**src/rtl/pulse_onehot_decode.sv**
```systemverilog
// Combinational classifier for a pulse vector: one-hot, all-ones, lowest set index.
module pulse_onehot_decode #(
  parameter int unsigned NUMCHANNELS = 64
) (
  input  logic [NUMCHANNELS-1:0]         periodic_pulse,
  output logic                           is_onehot,
  output logic                           is_allones,
  output logic [$clog2(NUMCHANNELS)-1:0] index
);

  localparam int unsigned IDXW = $clog2(NUMCHANNELS);

  always_comb begin
    is_allones = &periodic_pulse;
    is_onehot  = (periodic_pulse != '0) &&
                 ((periodic_pulse & (periodic_pulse - NUMCHANNELS'(1))) == '0);
    index      = '0;
    for (int unsigned i = NUMCHANNELS; i > 0; i--) begin
      if (periodic_pulse[i-1]) index = IDXW'(i - 1);
    end
  end

endmodule

```
**config.mk**
```make
export PLATFORM = asap7
export DESIGN_NAME = pulse_onehot_decode
export DESIGN_NICKNAME = d
export VERILOG_FILES = /design/src/rtl/pulse_onehot_decode.sv
export SDC_FILE = /design/constraint.sdc
export NUM_CORES = 1
export LEC_CHECK = 0
export BUFFER_PORTS_ARGS = -buffer_cell BUFx4_ASAP7_75t_R
export CORE_MARGIN = 0.75
export CORE_UTILIZATION = 35
export CORNER = TC
export DETAILED_ROUTE_END_ITERATION = 10
export GPL_TIMING_DRIVEN = 0
export SETUP_SLACK_MARGIN = 20.0
export SYNTH_ARGS = -nofsm -noshare
export SYNTH_HDL_FRONTEND = slang
export SYNTH_SLANG_ARGS = --single-unit
export TNS_END_PERCENT = 5
```
**constraint.sdc**
```tcl
# times in ps, capacitances in fF
create_clock -name vclk -period 1050
set_input_delay 157.5 -clock vclk [all_inputs]
set_output_delay 157.5 -clock vclk [all_outputs]
set_load 0.5 [all_outputs]
```
**asap7_excerpts/config.mk**
```make
# From asap7/config.mk (excerpt)
# The design's config.mk overrides what is set with ?=.
export DONT_USE_CELLS          = *x1p*_ASAP7* *xp*_ASAP7*
export DONT_USE_CELLS          += SDF* ICG*
export MIN_ROUTING_LAYER       ?= M2
export MIN_CLK_ROUTING_LAYER   ?= M4
export MAX_ROUTING_LAYER       ?= M7
```
**asap7_excerpts/tech.lef**
```lef
# From asap7/lef/asap7_tech_1x_201209.lef (excerpt)
LAYER M1
  TYPE ROUTING ;
  DIRECTION VERTICAL ;
  PITCH 0.036 ;
  WIDTH 0.018 ;
END M1
LAYER M2
  TYPE ROUTING ;
  DIRECTION HORIZONTAL ;
  WIDTH 0.018 ;
  PITCH 0.045 0.036 ;
END M2
LAYER M3
  TYPE ROUTING ;
  DIRECTION VERTICAL ;
  PITCH 0.036 ;
  WIDTH 0.018 ;
END M3
LAYER M4
  TYPE ROUTING ;
  DIRECTION HORIZONTAL ;
  PITCH 0.048 ;
  WIDTH 0.024 ;
END M4
LAYER M5
  TYPE ROUTING ;
  DIRECTION VERTICAL ;
  PITCH 0.048 ;
  WIDTH 0.024 ;
END M5
LAYER M6
  TYPE ROUTING ;
  DIRECTION HORIZONTAL ;
  PITCH 0.064 ;
  WIDTH 0.032 ;
END M6
LAYER M7
  TYPE ROUTING ;
  DIRECTION VERTICAL ;
  PITCH 0.064 ;
  WIDTH 0.032 ;
  TYPE ROUTING ;
  DIRECTION VERTICAL ;
END M7
# From asap7/lef/asap7sc7p5t_28_R_1x_220121a.lef (excerpt)
SITE asap7sc7p5t
  CLASS CORE ;
  SIZE 0.054 BY 0.270 ;
END asap7sc7p5t
```
**asap7_excerpts/setRC.tcl**
```tcl
# From asap7/setRC.tcl (excerpt)
# kohm/um and fF/um, for estimates until the routed wires are extracted.
set_layer_rc -layer M2 -resistance 4.62311E-02 -capacitance 1.84542E-01
set_layer_rc -layer M3 -resistance 3.63251E-02 -capacitance 1.53955E-01
set_layer_rc -layer M4 -resistance 2.03083E-02 -capacitance 1.89434E-01
set_layer_rc -layer M5 -resistance 1.93005E-02 -capacitance 1.71593E-01
set_layer_rc -layer M6 -resistance 1.18619E-02 -capacitance 1.76146E-01
set_layer_rc -layer M7 -resistance 1.25311E-02 -capacitance 1.47030E-01
set_wire_rc -signal -resistance 3.23151E-02 -capacitance 1.73323E-01
set_wire_rc -clock -resistance 5.13971E-02 -capacitance 1.44549E-01
```
**asap7_excerpts/cells.lib**
```liberty
/* An excerpt, not the whole library; the values are those that the flow read. Cells: for some kinds
   of gate, the type with the most instances after synthesis (run 1). It also covers part of the
   worst setup path after synthesis (run 1). Delay tables are given for some arcs of that path. The
   other tables are samples, cut to their first index points. All files have the units and
   conditions of the first. Everything else is left out. */
/* asap7/lib/NLDM/asap7sc7p5t_AO_RVT_TT_nldm_211120.lib.gz */
library (asap7sc7p5t_AO_RVT_TT_nldm_211120) {
  delay_model : table_lookup;
  capacitive_load_unit (1,ff);
  leakage_power_unit : "1pW";
  time_unit : "1ps";
  voltage_unit : "1V";
  nom_temperature : 25;
  nom_voltage : 0.7;
  operating_conditions (PVT_0P7V_25C) {
    process : 1;
    temperature : 25;
    voltage : 0.7;
  }
  cell (AO21x1_ASAP7_75t_R) {
    area : 0.08748;
    leakage_power () {
      value : 121.333;
    }
    pin (Y) {
      direction : output;
      function : "(A1 * A2) + (B)";
      max_capacitance : 46.08;
    }
    pin (A1) {
      direction : input;
      capacitance : 0.556025;
    }
    pin (A2) {
      direction : input;
      capacitance : 0.57002;
    }
    pin (B) {
      direction : input;
      capacitance : 0.570737;
    }
  }
}
/* asap7/lib/NLDM/asap7sc7p5t_INVBUF_RVT_TT_nldm_220122.lib.gz */
library (asap7sc7p5t_INVBUF_RVT_TT_nldm_211120) {
  lu_table_template (delay_template_7x7_x1) {
    variable_1 : input_net_transition;
    variable_2 : total_output_net_capacitance;
  }
  cell (BUFx6f_ASAP7_75t_R) {
    area : 0.1458;
    pin (Y) {
      direction : output;
      function : "A";
      max_capacitance : 184.32;
      timing () {
        related_pin : "A";
        timing_sense : positive_unate;
        timing_type : combinational;
        cell_fall (delay_template_7x7_x1) {
          index_1 ("5, 10, 20, 40, 80, 160, 320");
          index_2 ("2.88, 5.76, 11.52, 23.04, 46.08, 92.16, 184.32");
          values ( \
            "15.8558, 18.1043, 21.8641, 28.5753, 41.4033, 66.7055, 117.228", \
            "17.6858, 19.9362, 23.7036, 30.4251, 43.2495, 68.5685, 119.083", \
            "21.2604, 23.4789, 27.2467, 33.9522, 46.7578, 72.028, 122.543", \
            "27.2737, 29.6023, 33.501, 40.2615, 53.0502, 78.4474, 128.971", \
            "35.5785, 38.1133, 42.1747, 49.1103, 61.9839, 87.2891, 137.748", \
            "46.8189, 49.6562, 54.0969, 61.3466, 74.2953, 99.6163, 150.213", \
            "62.2754, 65.5446, 70.569, 78.3292, 91.6669, 116.761, 167" \
          );
        }
      }
    }
    pin (A) {
      direction : input;
      capacitance : 1.20287;
    }
  }
  cell (INVx1_ASAP7_75t_R) {
    area : 0.04374;
    leakage_power () {
      value : 51.1588;
    }
    pin (Y) {
      direction : output;
      function : "!A";
      max_capacitance : 46.08;
    }
    pin (A) {
      direction : input;
      capacitance : 0.619928;
    }
  }
}
/* asap7/lib/NLDM/asap7sc7p5t_OA_RVT_TT_nldm_211120.lib.gz */
library (asap7sc7p5t_OA_RVT_TT_nldm_211120) {
  cell (OA21x2_ASAP7_75t_R) {
    area : 0.10206;
    leakage_power () {
      value : 177.822;
    }
    pin (Y) {
      direction : output;
      function : "(A1 * B) + (A2 * B)";
      max_capacitance : 92.16;
    }
    pin (A1) {
      direction : input;
      capacitance : 0.554684;
    }
    pin (A2) {
      direction : input;
      capacitance : 0.584891;
    }
    pin (B) {
      direction : input;
      capacitance : 0.572654;
    }
  }
}
/* asap7/lib/NLDM/asap7sc7p5t_SIMPLE_RVT_TT_nldm_211120.lib.gz */
library (asap7sc7p5t_SIMPLE_RVT_TT_nldm_211120) {
  lu_table_template (delay_template_7x7_x1) {
    variable_1 : input_net_transition;
    variable_2 : total_output_net_capacitance;
  }
  power_lut_template (power_template_7x7_x1) {
    variable_1 : input_transition_time;
    variable_2 : total_output_net_capacitance;
  }
  cell (NOR2x1_ASAP7_75t_R) {
    area : 0.08748;
    leakage_power () {
      value : 82.0628;
    }
    pin (Y) {
      direction : output;
      function : "(!A * !B)";
      max_capacitance : 46.08;
    }
    pin (A) {
      direction : input;
      capacitance : 1.00136;
    }
    pin (B) {
      direction : input;
      capacitance : 1.01718;
    }
  }
  cell (OR3x1_ASAP7_75t_R) {
    area : 0.08748;
    leakage_power () {
      value : 98.7865;
    }
    pin (Y) {
      direction : output;
      function : "(A) + (B) + (C)";
      max_capacitance : 46.08;
      internal_power () {
        related_pin : "C";
        rise_power (power_template_7x7_x1) {
          index_1 ("5, 10");
          index_2 ("0.72, 1.44");
          values ( \
            "0.0965984, 0.10064", \
            "0.0930368, 0.0970033" \
          );
        }
      }
    }
    pin (A) {
      direction : input;
      capacitance : 0.591509;
    }
    pin (B) {
      direction : input;
      capacitance : 0.553062;
    }
    pin (C) {
      direction : input;
      capacitance : 0.553348;
    }
  }
  cell (OR5x1_ASAP7_75t_R) {
    area : 0.11664;
    pin (Y) {
      direction : output;
      function : "(A) + (B) + (C) + (D) + (E)";
      max_capacitance : 46.08;
      timing () {
        related_pin : "A";
        timing_sense : positive_unate;
        timing_type : combinational;
        cell_fall (delay_template_7x7_x1) {
          index_1 ("5, 10, 20, 40, 80, 160, 320");
          index_2 ("0.72, 1.44, 2.88, 5.76, 11.52, 23.04, 46.08");
          values ( \
            "36.8071, 41.353, 48.6272, 60.4878, 81.0012, 119.188, 194.038", \
            "37.5952, 42.1319, 49.4016, 61.2732, 81.7868, 119.969, 194.811", \
            "39.6662, 44.2094, 51.4692, 63.3391, 83.8925, 122.037, 196.901", \
            "45.0645, 49.4377, 56.6735, 68.7139, 89.2753, 127.391, 202.287", \
            "54.0777, 58.7202, 66.1094, 78.1715, 98.5103, 136.784, 211.576", \
            "67.3983, 72.0429, 79.4528, 91.5553, 112.456, 150.986, 225.877", \
            "86.2569, 91.3005, 98.9752, 111.239, 132.192, 170.899, 246.521" \
          );
        }
      }
    }
    pin (A) {
      direction : input;
      capacitance : 0.516661;
    }
    pin (B) {
      direction : input;
      capacitance : 0.469667;
    }
    pin (C) {
      direction : input;
      capacitance : 0.468006;
    }
    pin (D) {
      direction : input;
      capacitance : 0.468636;
    }
    pin (E) {
      direction : input;
      capacitance : 0.505944;
    }
  }
}
```
The excerpt's cells in the synthesized netlist (run 1).
Cells by type: OR3x1 (number 39, area 3.412 sq um); AO21x1 (number 38, area 3.324 sq um); INVx1 (number 34, area 1.487 sq um); NOR2x1 (number 27, area 2.362 sq um); OA21x2 (number 16, area 1.633 sq um); OR5x1 (number 9, area 1.050 sq um); BUFx6f (number 3, area 0.437 sq um); other types (22) (number 111, area 12.043 sq um); all cells (number 277, area 25.748 sq um).

Slew, load and delay along the worst setup path after synthesis (run 1). No wires, ideal clock.

Path type: input -> output. Input arrival: 157.5 ps.

Arc by arc: BUFx6f (timing arc A -> Y, edges fall -> fall, slew at the input 0.0 ps, load 4.86 fF, arc delay 15.6 ps); OR4x1 (timing arc D -> Y, edges fall -> fall, slew at the input 10.2 ps, load 2.75 fF, arc delay 47.8 ps); OR2x2 (timing arc A -> Y, edges fall -> fall, slew at the input 27.9 ps, load 2.77 fF, arc delay 32.3 ps); OR3x1 (timing arc A -> Y, edges fall -> fall, slew at the input 15.9 ps, load 2.63 fF, arc delay 36.9 ps); OR2x2 (timing arc A -> Y, edges fall -> fall, slew at the input 24.5 ps, load 2.83 fF, arc delay 31.6 ps); OR3x1 (timing arc C -> Y, edges fall -> fall, slew at the input 16.0 ps, load 1.20 fF, arc delay 32.7 ps); BUFx6f (timing arc A -> Y, edges fall -> fall, slew at the input 15.4 ps, load 5.34 fF, arc delay 21.5 ps); OR3x2 (timing arc C -> Y, edges fall -> fall, slew at the input 10.8 ps, load 3.66 fF, arc delay 42.3 ps); OR2x6 (timing arc B -> Y, edges fall -> fall, slew at the input 22.2 ps, load 3.28 fF, arc delay 30.7 ps); AO222x2 (timing arc B1 -> Y, edges fall -> fall, slew at the input 12.1 ps, load 0.47 fF, arc delay 40.2 ps); OR5x1 (timing arc B -> Y, edges fall -> fall, slew at the input 12.3 ps, load 0.57 fF, arc delay 40.9 ps); AO21x1 (timing arc B -> Y, edges fall -> fall, slew at the input 15.0 ps, load 0.57 fF, arc delay 22.7 ps); OR4x1 (timing arc D -> Y, edges fall -> fall, slew at the input 9.0 ps, load 0.52 fF, arc delay 36.3 ps); OR5x1 (timing arc A -> Y, edges fall -> fall, slew at the input 12.6 ps, load 1.19 fF, arc delay 41.1 ps); INVx2 (timing arc A -> Y, edges fall -> rise, slew at the input 19.8 ps, load 0.50 fF, arc delay 8.6 ps).

Arrival: 638.7 ps. Required time: 892.5 ps. Slack: 253.8 ps.

==> results of run 1 <==
[cells by family after synthesis]
group	share of synthesized area, %
buf+inv	9.966
fa+ha+maj	1.529
compound gates	37.43
simple gates	51.08
[synth_stat cells, drive strengths merged]
library cell and n:
AO22 9, OA22 2, AO32 1, AND3 2
BUF 11, OR5 9, OA33 1, AO221 4
AND4 11, OR2 24, OR4 14, AND5 7
OA21 16, AO21 38, AOI21 11, AO222 1
AND2 2, OAI21 2, NOR3 2, AOI221 1
OA211 4, MAJ 3, INV 35, NOR2 27
OR3 40
[report_power, final]
group / total [mW] / internal [mW] / switching [mW]
logic: 0.0229 / 0.0117 / 0.0111
registers: 0 / 0 / 0
clock network: 0 / 0 / 0
[worst min-delay path, delay by kind of cell]
kind	cells	cell delay, ps
buffers and inverters	2	37
AOI/OAI and AO/OA	1	9
[placed cells by master (no fill, tap or decap), types with 8 or more instances in the layout]
cell	Yosys	final
AND4x1_ASAP7_75t_R	11	11
AO21x1_ASAP7_75t_R	38	38
AO22x1_ASAP7_75t_R	9	9
AOI21x1_ASAP7_75t_R	11	11
BUFx2_ASAP7_75t_R	8	8
BUFx4_ASAP7_75t_R	0	62
INVx1_ASAP7_75t_R	34	34
NOR2x1_ASAP7_75t_R	27	27
OA21x2_ASAP7_75t_R	16	16
OR2x2_ASAP7_75t_R	23	23
OR3x1_ASAP7_75t_R	39	39
OR4x1_ASAP7_75t_R	14	14
OR5x1_ASAP7_75t_R	9	9
[routing by layer]
layer | vias to the layer above | wire length (um) | GRT usage (%) | share of wire [%]
M3 | 209 | 393 | 19.88 | 48
M6 | 0 | 0 | 0 | 0
M1 | 1177 | - | - | -
M2 | 1570 | 322 | 23.58 | 39
M4 | 44 | 80 | 1.259 | 9.7
M5 | 0 | 28 | 1.439 | 3.4
M7 | - | 0 | 0 | 0
[area by class of cell]
type | instances | area share [%]
multi-input cells | 231 | 68.42
repair buffers | 62 | 18.67
well taps | 62 | 5.336
inverters | 35 | 4.561
plain buffers | 11 | 3.012
[worst min path at each step]
stage / from / endpoint / slack [ps] / cells after the start
after CTS: periodic_pulse[0] / index[0] / 361 / 3
after detailed placement: periodic_pulse[0] / index[0] / 361 / 3
after floorplan: periodic_pulse[2] / index[0] / 324 / 1
after global placement: periodic_pulse[0] / index[0] / 361 / 3
after global routing: periodic_pulse[0] / index[0] / 364 / 3
final: periodic_pulse[0] / index[0] / 362 / 3
[stage by stage]
step                      power, mW  worst slack (ps)  hold WS [ps]
final                       0.02286             192.3         361.5
after global routing        0.02388             180.3         363.7
after CTS                   0.02274             195.5         361.1
after detailed placement    0.02267             196.5         361.0
after global placement      0.02260             195.1         360.9
after floorplan             0.01136             253.8         324.3
==> flow_results.xml, run 1 <==
<?xml version="1.0" encoding="UTF-8"?>
<metrics>
  <group name="run_status">
    <metric name="run_status" unit="">finished clean</metric>
  </group>
  <group name="place">
    <metric name="io_buffer_count" unit="">62</metric>
    <metric name="dp_hpwl" unit="um">687.9</metric>
    <metric name="placed_cells_incl_taps" unit="">401</metric>
    <metric name="placed_area" unit="um^2">33.88</metric>
    <metric name="gp_routability_congestion" unit="">0.5746</metric>
  </group>
  <group name="die">
    <metric name="core-area" unit="um^2">71.41</metric>
    <metric name="placement_rows" unit="">31</metric>
    <metric name="die_area" unit="um^2">101.5</metric>
    <metric name="chipWidth" unit="um">10.08</metric>
    <metric name="die_height" unit="um">10.08</metric>
    <metric name="io_pins" unit="">72</metric>
    <metric name="initial_utilization" unit="%">36.06</metric>
  </group>
  <group name="worst_setup_path">
    <metric name="worstPathArrival" unit="ps">700</metric>
    <metric name="worst-endpoint-required" unit="ps">893</metric>
    <metric name="critical_path.cell_chain" unit="">BUFx4 -&gt; OR4x1 -&gt; OR2x2 -&gt; OR3x1 -&gt; OR2x2 -&gt; OR3x1 -&gt; BUFx6f -&gt; OR3x2 -&gt; OR2x6 -&gt; AO222x2 -&gt; OR5x1 -&gt; AO21x1 -&gt; OR4x1 -&gt; OR5x1 -&gt; INVx2 -&gt; BUFx4</metric>
    <metric name="critical_path.endpoint_type" unit="">output pin</metric>
    <metric name="worst_setup_path_endpoint" unit="">is_onehot</metric>
    <metric name="worstPathMaxFanout" unit="">9</metric>
    <metric name="critPathMaxStageDelay" unit="ps">49</metric>
    <metric name="crit_path_launch_type" unit="">input port</metric>
    <metric name="critical_path.n_buffers_inverters" unit="">4</metric>
    <metric name="critPathTopFamily" unit="">simple AND/OR/NAND/NOR gates</metric>
    <metric name="depth_of_the_critical_timing_path_with_buffers_and_inverters_included" unit="">16</metric>
    <metric name="crit_path_top_delay_cell" unit="">OR4x1_ASAP7_75t_R</metric>
    <metric name="setup.worst_path.start" unit="">periodic_pulse[2]</metric>
    <metric name="timing_worst_setup_path_type" unit="">input port to output pin</metric>
  </group>
  <group name="routing">
    <metric name="wl" unit="um">824</metric>
    <metric name="route.detailed.drc" unit="">0</metric>
    <metric name="drt-initial-drc-count" unit="">118</metric>
    <metric name="drtAntennaViolNets" unit="">0</metric>
    <metric name="drt-vias-per-instance" unit="">7.481</metric>
    <metric name="wl_per_cell" unit="um">2.055</metric>
    <metric name="route.vias.total" unit="">3000</metric>
    <metric name="firstDrtPassIters" unit="">4</metric>
  </group>
  <group name="yosys">
    <metric name="synth_fp_nets" unit="">341</metric>
    <metric name="synth.cell_area" unit="um^2">25.75</metric>
    <metric name="synth.top_cells.by_area" unit="">OR3x1_ASAP7_75t_R (13%), AO21x1_ASAP7_75t_R (13%), NOR2x1_ASAP7_75t_R (9.2%)</metric>
    <metric name="synth_seq_area_share" unit="%">0</metric>
    <metric name="synth_warnings" unit="">1</metric>
    <metric name="synth_cell_type_count" unit="">29</metric>
    <metric name="synth_top_cell_area_share" unit="%">13.25</metric>
    <metric name="post_synth_inst_count" unit="">277</metric>
    <metric name="synth_top_area_cell" unit="">OR3x1_ASAP7_75t_R</metric>
    <metric name="mapped_avg_cell_area" unit="um^2">0.09295</metric>
  </group>
  <group name="clock_network">
    <metric name="postCtsSetupRepairBufs" unit="">0</metric>
    <metric name="number_of_hold_buffers_added_after_cts" unit="">0</metric>
    <metric name="cts_resized" unit="">0</metric>
  </group>
  <group name="grt">
    <metric name="first_global_vias" unit="">2749</metric>
    <metric name="grt_first_pass_wirelength" unit="um">1267</metric>
    <metric name="grt_max_degree" unit="">10</metric>
    <metric name="grt-ovfl-total" unit="">0</metric>
    <metric name="track_usage" unit="%">9.658</metric>
  </group>
  <group name="cells_and_area">
    <metric name="final_instance_area" unit="um^2">33.88</metric>
    <metric name="clkbuf_count" unit="">0</metric>
    <metric name="finalNonFillerCells" unit="">401</metric>
    <metric name="layout.filler_cells" unit="">454</metric>
    <metric name="flip_flop_and_latch_area" unit="um^2">0</metric>
    <metric name="finalCoreUtilization" unit="%">47.45</metric>
    <metric name="design.final.nets" unit="">405</metric>
    <metric name="antenna_cells" unit="">0</metric>
    <metric name="drive_gt1_share" unit="%">37.76</metric>
    <metric name="syn_to_final_growth" unit="%">31.60</metric>
    <metric name="seq_cell_count" unit="">0</metric>
    <metric name="multi_input_area" unit="um^2">23.18</metric>
  </group>
  <group name="timing">
    <metric name="timing.setup.tns" unit="ps">0</metric>
    <metric name="max_slew_margin" unit="%">87.14</metric>
    <metric name="clock.fmax" unit="MHz">1166</metric>
    <metric name="finalMaxSlewViolations" unit="">0</metric>
    <metric name="rsz_0062_raised_after_global_routing" unit="">false</metric>
    <metric name="portion_of_the_clock_cycle_consumed_by_the_worst_path_in_the_final_layout" unit="%">81.68</metric>
    <metric name="setup_viol_count_final" unit="">0</metric>
    <metric name="fin_crit" unit="ps">857.7</metric>
    <metric name="hold_viol" unit="">0</metric>
    <metric name="tightestPinTransition" unit="ps">41.14</metric>
  </group>
  <group name="run">
    <metric name="maxCapViolCount" unit="">0</metric>
  </group>
  <group name="hold_path">
    <metric name="worstHoldPathType" unit="">input port to output pin</metric>
  </group>
  <group name="power_and_ir_drop">
    <metric name="cell_leakage_power" unit="nW">29.07</metric>
    <metric name="ir_worst_vdd" unit="uV">128.6</metric>
    <metric name="power_per_cell_area" unit="mW/mm^2">674.8</metric>
  </group>
</metrics>
Note: power is estimated with default switching activity, not from simulation.
==> inputs of run 2 (changes only) <==
- clock period: 1050 -> 694 ps (I/O delays scaled with it)
==> run 2 against run 1 <==
Critical path depth unchanged. Via count up 3.7%. Clock-buffer cell count unchanged. Cell count up 4.0%. Power up 61%. Largest power group unchanged. Highest routed layer unchanged.
==> flow_results.xml, run 2 (synthesized netlist as in run 1, its figures left out) <==
<?xml version="1.0" encoding="UTF-8"?>
<metrics>
  <group name="cells_and_area">
    <metric name="syn_to_final_growth" unit="%">40.83</metric>
    <metric name="most_frequent_standard_cell_in_the_layout_excluding_fill_and_tap_cells" unit="">BUFx4_ASAP7_75t_R</metric>
    <metric name="seq_cell_count" unit="">0</metric>
    <metric name="clkbuf_count" unit="">0</metric>
    <metric name="design.final.nets" unit="">421</metric>
    <metric name="antenna_cells" unit="">0</metric>
    <metric name="flip_flop_and_latch_area" unit="um^2">0</metric>
    <metric name="finalNonFillerCells" unit="">417</metric>
    <metric name="mostFrequentLayoutCells" unit="">BUFx4_ASAP7_75t_R (49), OR3x1_ASAP7_75t_R (39), AO21x1_ASAP7_75t_R (38)</metric>
    <metric name="drive_gt1_share" unit="%">40.56</metric>
  </group>
  <group name="worst_setup_path">
    <metric name="crit_path_top_delay_cell" unit="">OR4x1_ASAP7_75t_R</metric>
    <metric name="critPathMaxStageDelay" unit="ps">44</metric>
    <metric name="worstPathMaxFanout" unit="">2</metric>
    <metric name="critical_path.endpoint_type" unit="">output pin</metric>
    <metric name="critical_path.cell_chain" unit="">BUFx12f -&gt; OR4x1 -&gt; OR2x2 -&gt; OR3x1 -&gt; OR2x2 -&gt; OR3x1 -&gt; BUFx6f -&gt; OR3x2 -&gt; OR2x6 -&gt; AO222x2 -&gt; OR5x1 -&gt; AO21x1 -&gt; OR4x1 -&gt; OR5x1 -&gt; INVx2 -&gt; BUFx6f</metric>
    <metric name="worst-endpoint-required" unit="ps">590</metric>
    <metric name="worstPathArrival" unit="ps">581</metric>
    <metric name="crit_path_launch_type" unit="">input port</metric>
    <metric name="timing_worst_setup_path_type" unit="">input port to output pin</metric>
  </group>
  <group name="routing">
    <metric name="wl" unit="um">856</metric>
    <metric name="route.detailed.drc" unit="">0</metric>
    <metric name="firstDrtPassIters" unit="">2</metric>
    <metric name="drt-initial-drc-count" unit="">69</metric>
    <metric name="wl_per_cell" unit="um">2.053</metric>
    <metric name="drt-vias-per-instance" unit="">7.463</metric>
    <metric name="route.vias.total" unit="">3112</metric>
    <metric name="drtAntennaViolNets" unit="">0</metric>
  </group>
  <group name="power_and_ir_drop">
    <metric name="cell_leakage_power" unit="nW">33.78</metric>
    <metric name="power_per_cell_area" unit="mW/mm^2">1012</metric>
    <metric name="ir_worst_vdd" unit="uV">215.0</metric>
    <metric name="totalPowerFinal" unit="mW">0.03671</metric>
  </group>
  <group name="die">
    <metric name="io_pins" unit="">72</metric>
    <metric name="initial_utilization" unit="%">36.06</metric>
    <metric name="placement_rows" unit="">31</metric>
    <metric name="die_area" unit="um^2">101.5</metric>
    <metric name="die_height" unit="um">10.08</metric>
    <metric name="chipWidth" unit="um">10.08</metric>
    <metric name="core-area" unit="um^2">71.41</metric>
  </group>
  <group name="timing">
    <metric name="setup_viol_count_final" unit="">0</metric>
    <metric name="timing.setup.tns" unit="ps">0</metric>
    <metric name="rsz_0062_raised_after_global_routing" unit="">true</metric>
    <metric name="portion_of_the_clock_cycle_consumed_by_the_worst_path_in_the_final_layout" unit="%">98.72</metric>
    <metric name="hold_viol" unit="">0</metric>
    <metric name="finalMaxSlewViolations" unit="">0</metric>
    <metric name="fin_crit" unit="ps">685.1</metric>
    <metric name="tightestPinTransition" unit="ps">40.02</metric>
    <metric name="max_slew_margin" unit="%">87.49</metric>
    <metric name="clock.fmax" unit="MHz">1460</metric>
  </group>
  <group name="grt">
    <metric name="grt_max_degree" unit="">10</metric>
    <metric name="grt_first_pass_wirelength" unit="um">1320</metric>
    <metric name="grt-ovfl-total" unit="">0</metric>
    <metric name="first_global_vias" unit="">2868</metric>
    <metric name="track_usage" unit="%">10.01</metric>
  </group>
  <group name="place">
    <metric name="placed_cells_incl_taps" unit="">401</metric>
    <metric name="io_buffer_count" unit="">62</metric>
    <metric name="gp_routability_congestion" unit="">0.5891</metric>
    <metric name="dp_hpwl" unit="um">688.9</metric>
  </group>
  <group name="run">
    <metric name="maxCapViolCount" unit="">0</metric>
  </group>
  <group name="hold_path">
    <metric name="worstHoldPathType" unit="">input port to output pin</metric>
  </group>
  <group name="run_status">
    <metric name="run_status" unit="">finished clean</metric>
  </group>
</metrics>
## run 2: worst paths after layout
kind | cells past startpoint | slack, ps | startpoint | to
min | 3 | 256 | periodic_pulse[0] | index[0]
max | 16 | 9 | periodic_pulse[5] | is_onehot
## run 2: worst max-delay path: cells and delay by family
| family | cells | cell delay (ps) |
|---|---|---|
| simple gates | 10 | 351 |
| buf+inv | 4 | 58 |
| compound gates | 2 | 65 |
## run 2: where the power goes
part,total (mW),switching (mW),internal (mW)
Clock,0,0,0
Sequential,0,0,0
Combinational,0.0367,0.0169,0.0197
## run 2: repair_timing
item / CTS / global route
pin swaps: 18 / 0
cloned: 0 / 0
hold buffers: 0 / 0
setup buffers: 16 / 0
setup endpoints to repair: 1 / 1
resized for setup: 24 / 0
## run 2: through the flow
step | hold slack [ps] | cell area (um^2) | util (%) | worst slack (ps)
finish | 255.6 | 36.26 | 50.78 | 8.892
CTS | 255.3 | 36.26 | 50.78 | 15.74
detailed placement | 255.3 | 34.00 | 47.61 | -52.09
global route | 258.1 | 36.26 | 50.78 | 4.503
floorplan | 217.5 | 25.86 | - | 11.46
global placement | 255.9 | 34.00 | 47.61 | -53.65
## run 2: metal layers
metal	global-route usage (%)	up-vias	routed length (um)
M6	0	0	0
M5	1.566	0	28
M7	0	-	0
M3	20.54	243	402
M2	24.27	1627	342
M1	-	1210	-
M4	1.502	32	84
## run 2: final cells by class
| type | instances | area (um^2) |
|---|---|---|
| Tap cell | 62 | 1.808 |
| Fill cell | 446 | 35.15 |
| Multi-Input combinational cell | 231 | 23.18 |
| Timing Repair Buffer | 78 | 8.588 |
| Inverter | 35 | 1.545 |
| Buffer | 11 | 1.137 |
==> inputs of run 3 (changes only) <==
- CORE_MARGIN: 0.75 -> 1
==> run 3 against run 2 <==
Sequential share of layout area stayed put. Largest power group unchanged. Core utilization hardly changed. Non-clock buffer count stayed put. Combinational power hardly changed. First-iteration DRC count is 49% higher. Critical path depth stayed put. Setup slack better by 4.8 ps. Die area is 10% higher. Final area hardly changed. Maximum frequency is 0.71% higher. Hold slack better by 0.052 ps. Cell count stayed put.
==> flow_results.xml, run 3 (synthesized netlist as in run 1, its figures left out) <==
<?xml version="1.0" encoding="UTF-8"?>
<metrics>
  <group name="hold_path">
    <metric name="worstHoldPathType" unit="">input port to output pin</metric>
  </group>
  <group name="grt">
    <metric name="grt-ovfl-total" unit="">0</metric>
    <metric name="first_global_vias" unit="">2878</metric>
    <metric name="grt_max_degree" unit="">10</metric>
    <metric name="track_usage" unit="%">8.953</metric>
    <metric name="grt_first_pass_wirelength" unit="um">1312</metric>
  </group>
  <group name="place">
    <metric name="dpl_worst_slack" unit="ps">-54.60</metric>
    <metric name="placed_cells_incl_taps" unit="">401</metric>
    <metric name="gp_routability_congestion" unit="">0.5760</metric>
    <metric name="dp_hpwl" unit="um">704.2</metric>
    <metric name="io_buffer_count" unit="">62</metric>
  </group>
  <group name="cells_and_area">
    <metric name="layout.filler_cells" unit="">429</metric>
    <metric name="seq_cell_count" unit="">0</metric>
    <metric name="flip_flop_and_latch_area" unit="um^2">0</metric>
    <metric name="drive_gt1_share" unit="%">40.56</metric>
    <metric name="syn_to_final_growth" unit="%">40.94</metric>
    <metric name="clkbuf_count" unit="">0</metric>
    <metric name="multi_input_area" unit="um^2">23.18</metric>
    <metric name="finalNonFillerCells" unit="">417</metric>
    <metric name="most_frequent_standard_cell_in_the_layout_excluding_fill_and_tap_cells" unit="">BUFx4_ASAP7_75t_R</metric>
    <metric name="finalCoreUtilization" unit="%">50.82</metric>
    <metric name="antenna_cells" unit="">0</metric>
    <metric name="mostFrequentLayoutCells" unit="">BUFx4_ASAP7_75t_R (49), OR3x1_ASAP7_75t_R (39), AO21x1_ASAP7_75t_R (38)</metric>
    <metric name="design.final.nets" unit="">421</metric>
  </group>
  <group name="worst_setup_path">
    <metric name="worstPathMaxFanout" unit="">6</metric>
    <metric name="worstPathArrival" unit="ps">576</metric>
    <metric name="crit_path_launch_type" unit="">input port</metric>
    <metric name="critical_path.endpoint_type" unit="">output pin</metric>
    <metric name="worst-endpoint-required" unit="ps">590</metric>
    <metric name="timing_worst_setup_path_type" unit="">input port to output pin</metric>
  </group>
  <group name="die">
    <metric name="placement_rows" unit="">31</metric>
    <metric name="chipWidth" unit="um">10.58</metric>
    <metric name="initial_utilization" unit="%">36.06</metric>
    <metric name="die_height" unit="um">10.58</metric>
    <metric name="io_pins" unit="">72</metric>
    <metric name="die_area" unit="um^2">111.9</metric>
    <metric name="core-area" unit="um^2">71.41</metric>
  </group>
  <group name="timing">
    <metric name="finalMaxSlewViolations" unit="">0</metric>
    <metric name="hold_ws" unit="ps">255.6</metric>
    <metric name="clock.fmax" unit="MHz">1470</metric>
    <metric name="hold_viol" unit="">0</metric>
    <metric name="fin_crit" unit="ps">680.3</metric>
    <metric name="final_critical_path_setup_slack" unit="ps">13.69</metric>
    <metric name="tightestPinTransition" unit="ps">40.43</metric>
    <metric name="setup_viol_count_final" unit="">0</metric>
    <metric name="rsz_0062_raised_after_global_routing" unit="">true</metric>
    <metric name="max_slew_margin" unit="%">87.37</metric>
    <metric name="portion_of_the_clock_cycle_consumed_by_the_worst_path_in_the_final_layout" unit="%">98.03</metric>
  </group>
  <group name="clock_network">
    <metric name="number_of_hold_buffers_added_after_cts" unit="">0</metric>
  </group>
  <group name="run_status">
    <metric name="run_status" unit="">finished clean</metric>
  </group>
  <group name="routing">
    <metric name="wl_per_cell" unit="um">2.053</metric>
    <metric name="route.detailed.drc" unit="">0</metric>
    <metric name="route.vias.total" unit="">3041</metric>
    <metric name="drt-vias-per-instance" unit="">7.293</metric>
    <metric name="drtAntennaViolNets" unit="">0</metric>
    <metric name="firstDrtPassIters" unit="">3</metric>
    <metric name="drt-initial-drc-count" unit="">103</metric>
    <metric name="wl" unit="um">856</metric>
  </group>
  <group name="power_and_ir_drop">
    <metric name="power_per_cell_area" unit="mW/mm^2">1003</metric>
    <metric name="cell_leakage_power" unit="nW">34.21</metric>
    <metric name="ir_worst_vdd" unit="uV">201.3</metric>
  </group>
  <group name="run">
    <metric name="maxCapViolCount" unit="">0</metric>
  </group>
</metrics>
## run 3: cell count changes in the layout (fill, tap and decap cells not counted)
cell,previous run,this run
BUFx4f_ASAP7_75t_R,6,7
BUFx3_ASAP7_75t_R,16,15
## run 3: layout make-up
type	count	area share (%)
multi-input combinational	231	63.88
tap	62	4.982
inverter	35	4.259
timing repair buffer	78	23.42
buffer	11	3.455
## run 3: path summary, 6_finish.rpt
| kind | cells past startpoint | slack, ps | start | endpoint |
|---|---|---|---|---|
| worst max-delay path | 16 | 14 | periodic_pulse[6] | is_onehot |
| worst min-delay path | 3 | 256 | periodic_pulse[2] | index[0] |
## run 3: metal layers
metal / wire length (um) / global-route usage (%)
M5: 47 / 2.546
M6: 0 / 0
M7: 0 / 0
M3: 406 / 18.22
M2: 332 / 20.78
M4: 70 / 1.424
## run 3: power breakdown
| part | internal, mW | leakage (nW) | switching [mW] |
|---|---|---|---|
| logic | 0.0194 | 34.2 | 0.0169 |
| clock network | 0 | 0 | 0 |
| registers | 0 | 0 | 0 |
## run 3: timing repair
action / in CTS / in global routing
gates resized for setup: 22 / 1
pin swaps: 18 / 12
setup endpoints to repair: 1 / 1
setup buffers: 14 / 2
## run 3: worst max-delay path: stages
cell	delay [ps]
BUFx6f_ASAP7_75t_R	15
OR4x1_ASAP7_75t_R	41
OR2x2_ASAP7_75t_R	27
OR3x1_ASAP7_75t_R	36
OR2x2_ASAP7_75t_R	28
OR3x1_ASAP7_75t_R	32
BUFx6f_ASAP7_75t_R	20
OR3x2_ASAP7_75t_R	35
OR2x6_ASAP7_75t_R	28
AO222x2_ASAP7_75t_R	41
OR5x1_ASAP7_75t_R	38
AO21x1_ASAP7_75t_R	24
OR4x1_ASAP7_75t_R	32
OR5x1_ASAP7_75t_R	47
INVx2_ASAP7_75t_R	11
BUFx6f_ASAP7_75t_R	15
## run 3: through the flow
stage	power [mW]	TNS, ps	instance area [um^2]
global placement	0.03433	-53.95	34.00
finish	0.03640	0	36.29
detailed placement	0.03436	-54.60	34.00
floorplan	0.01736	0	25.86
CTS	0.03604	0	36.00
global route	0.03769	0	36.29
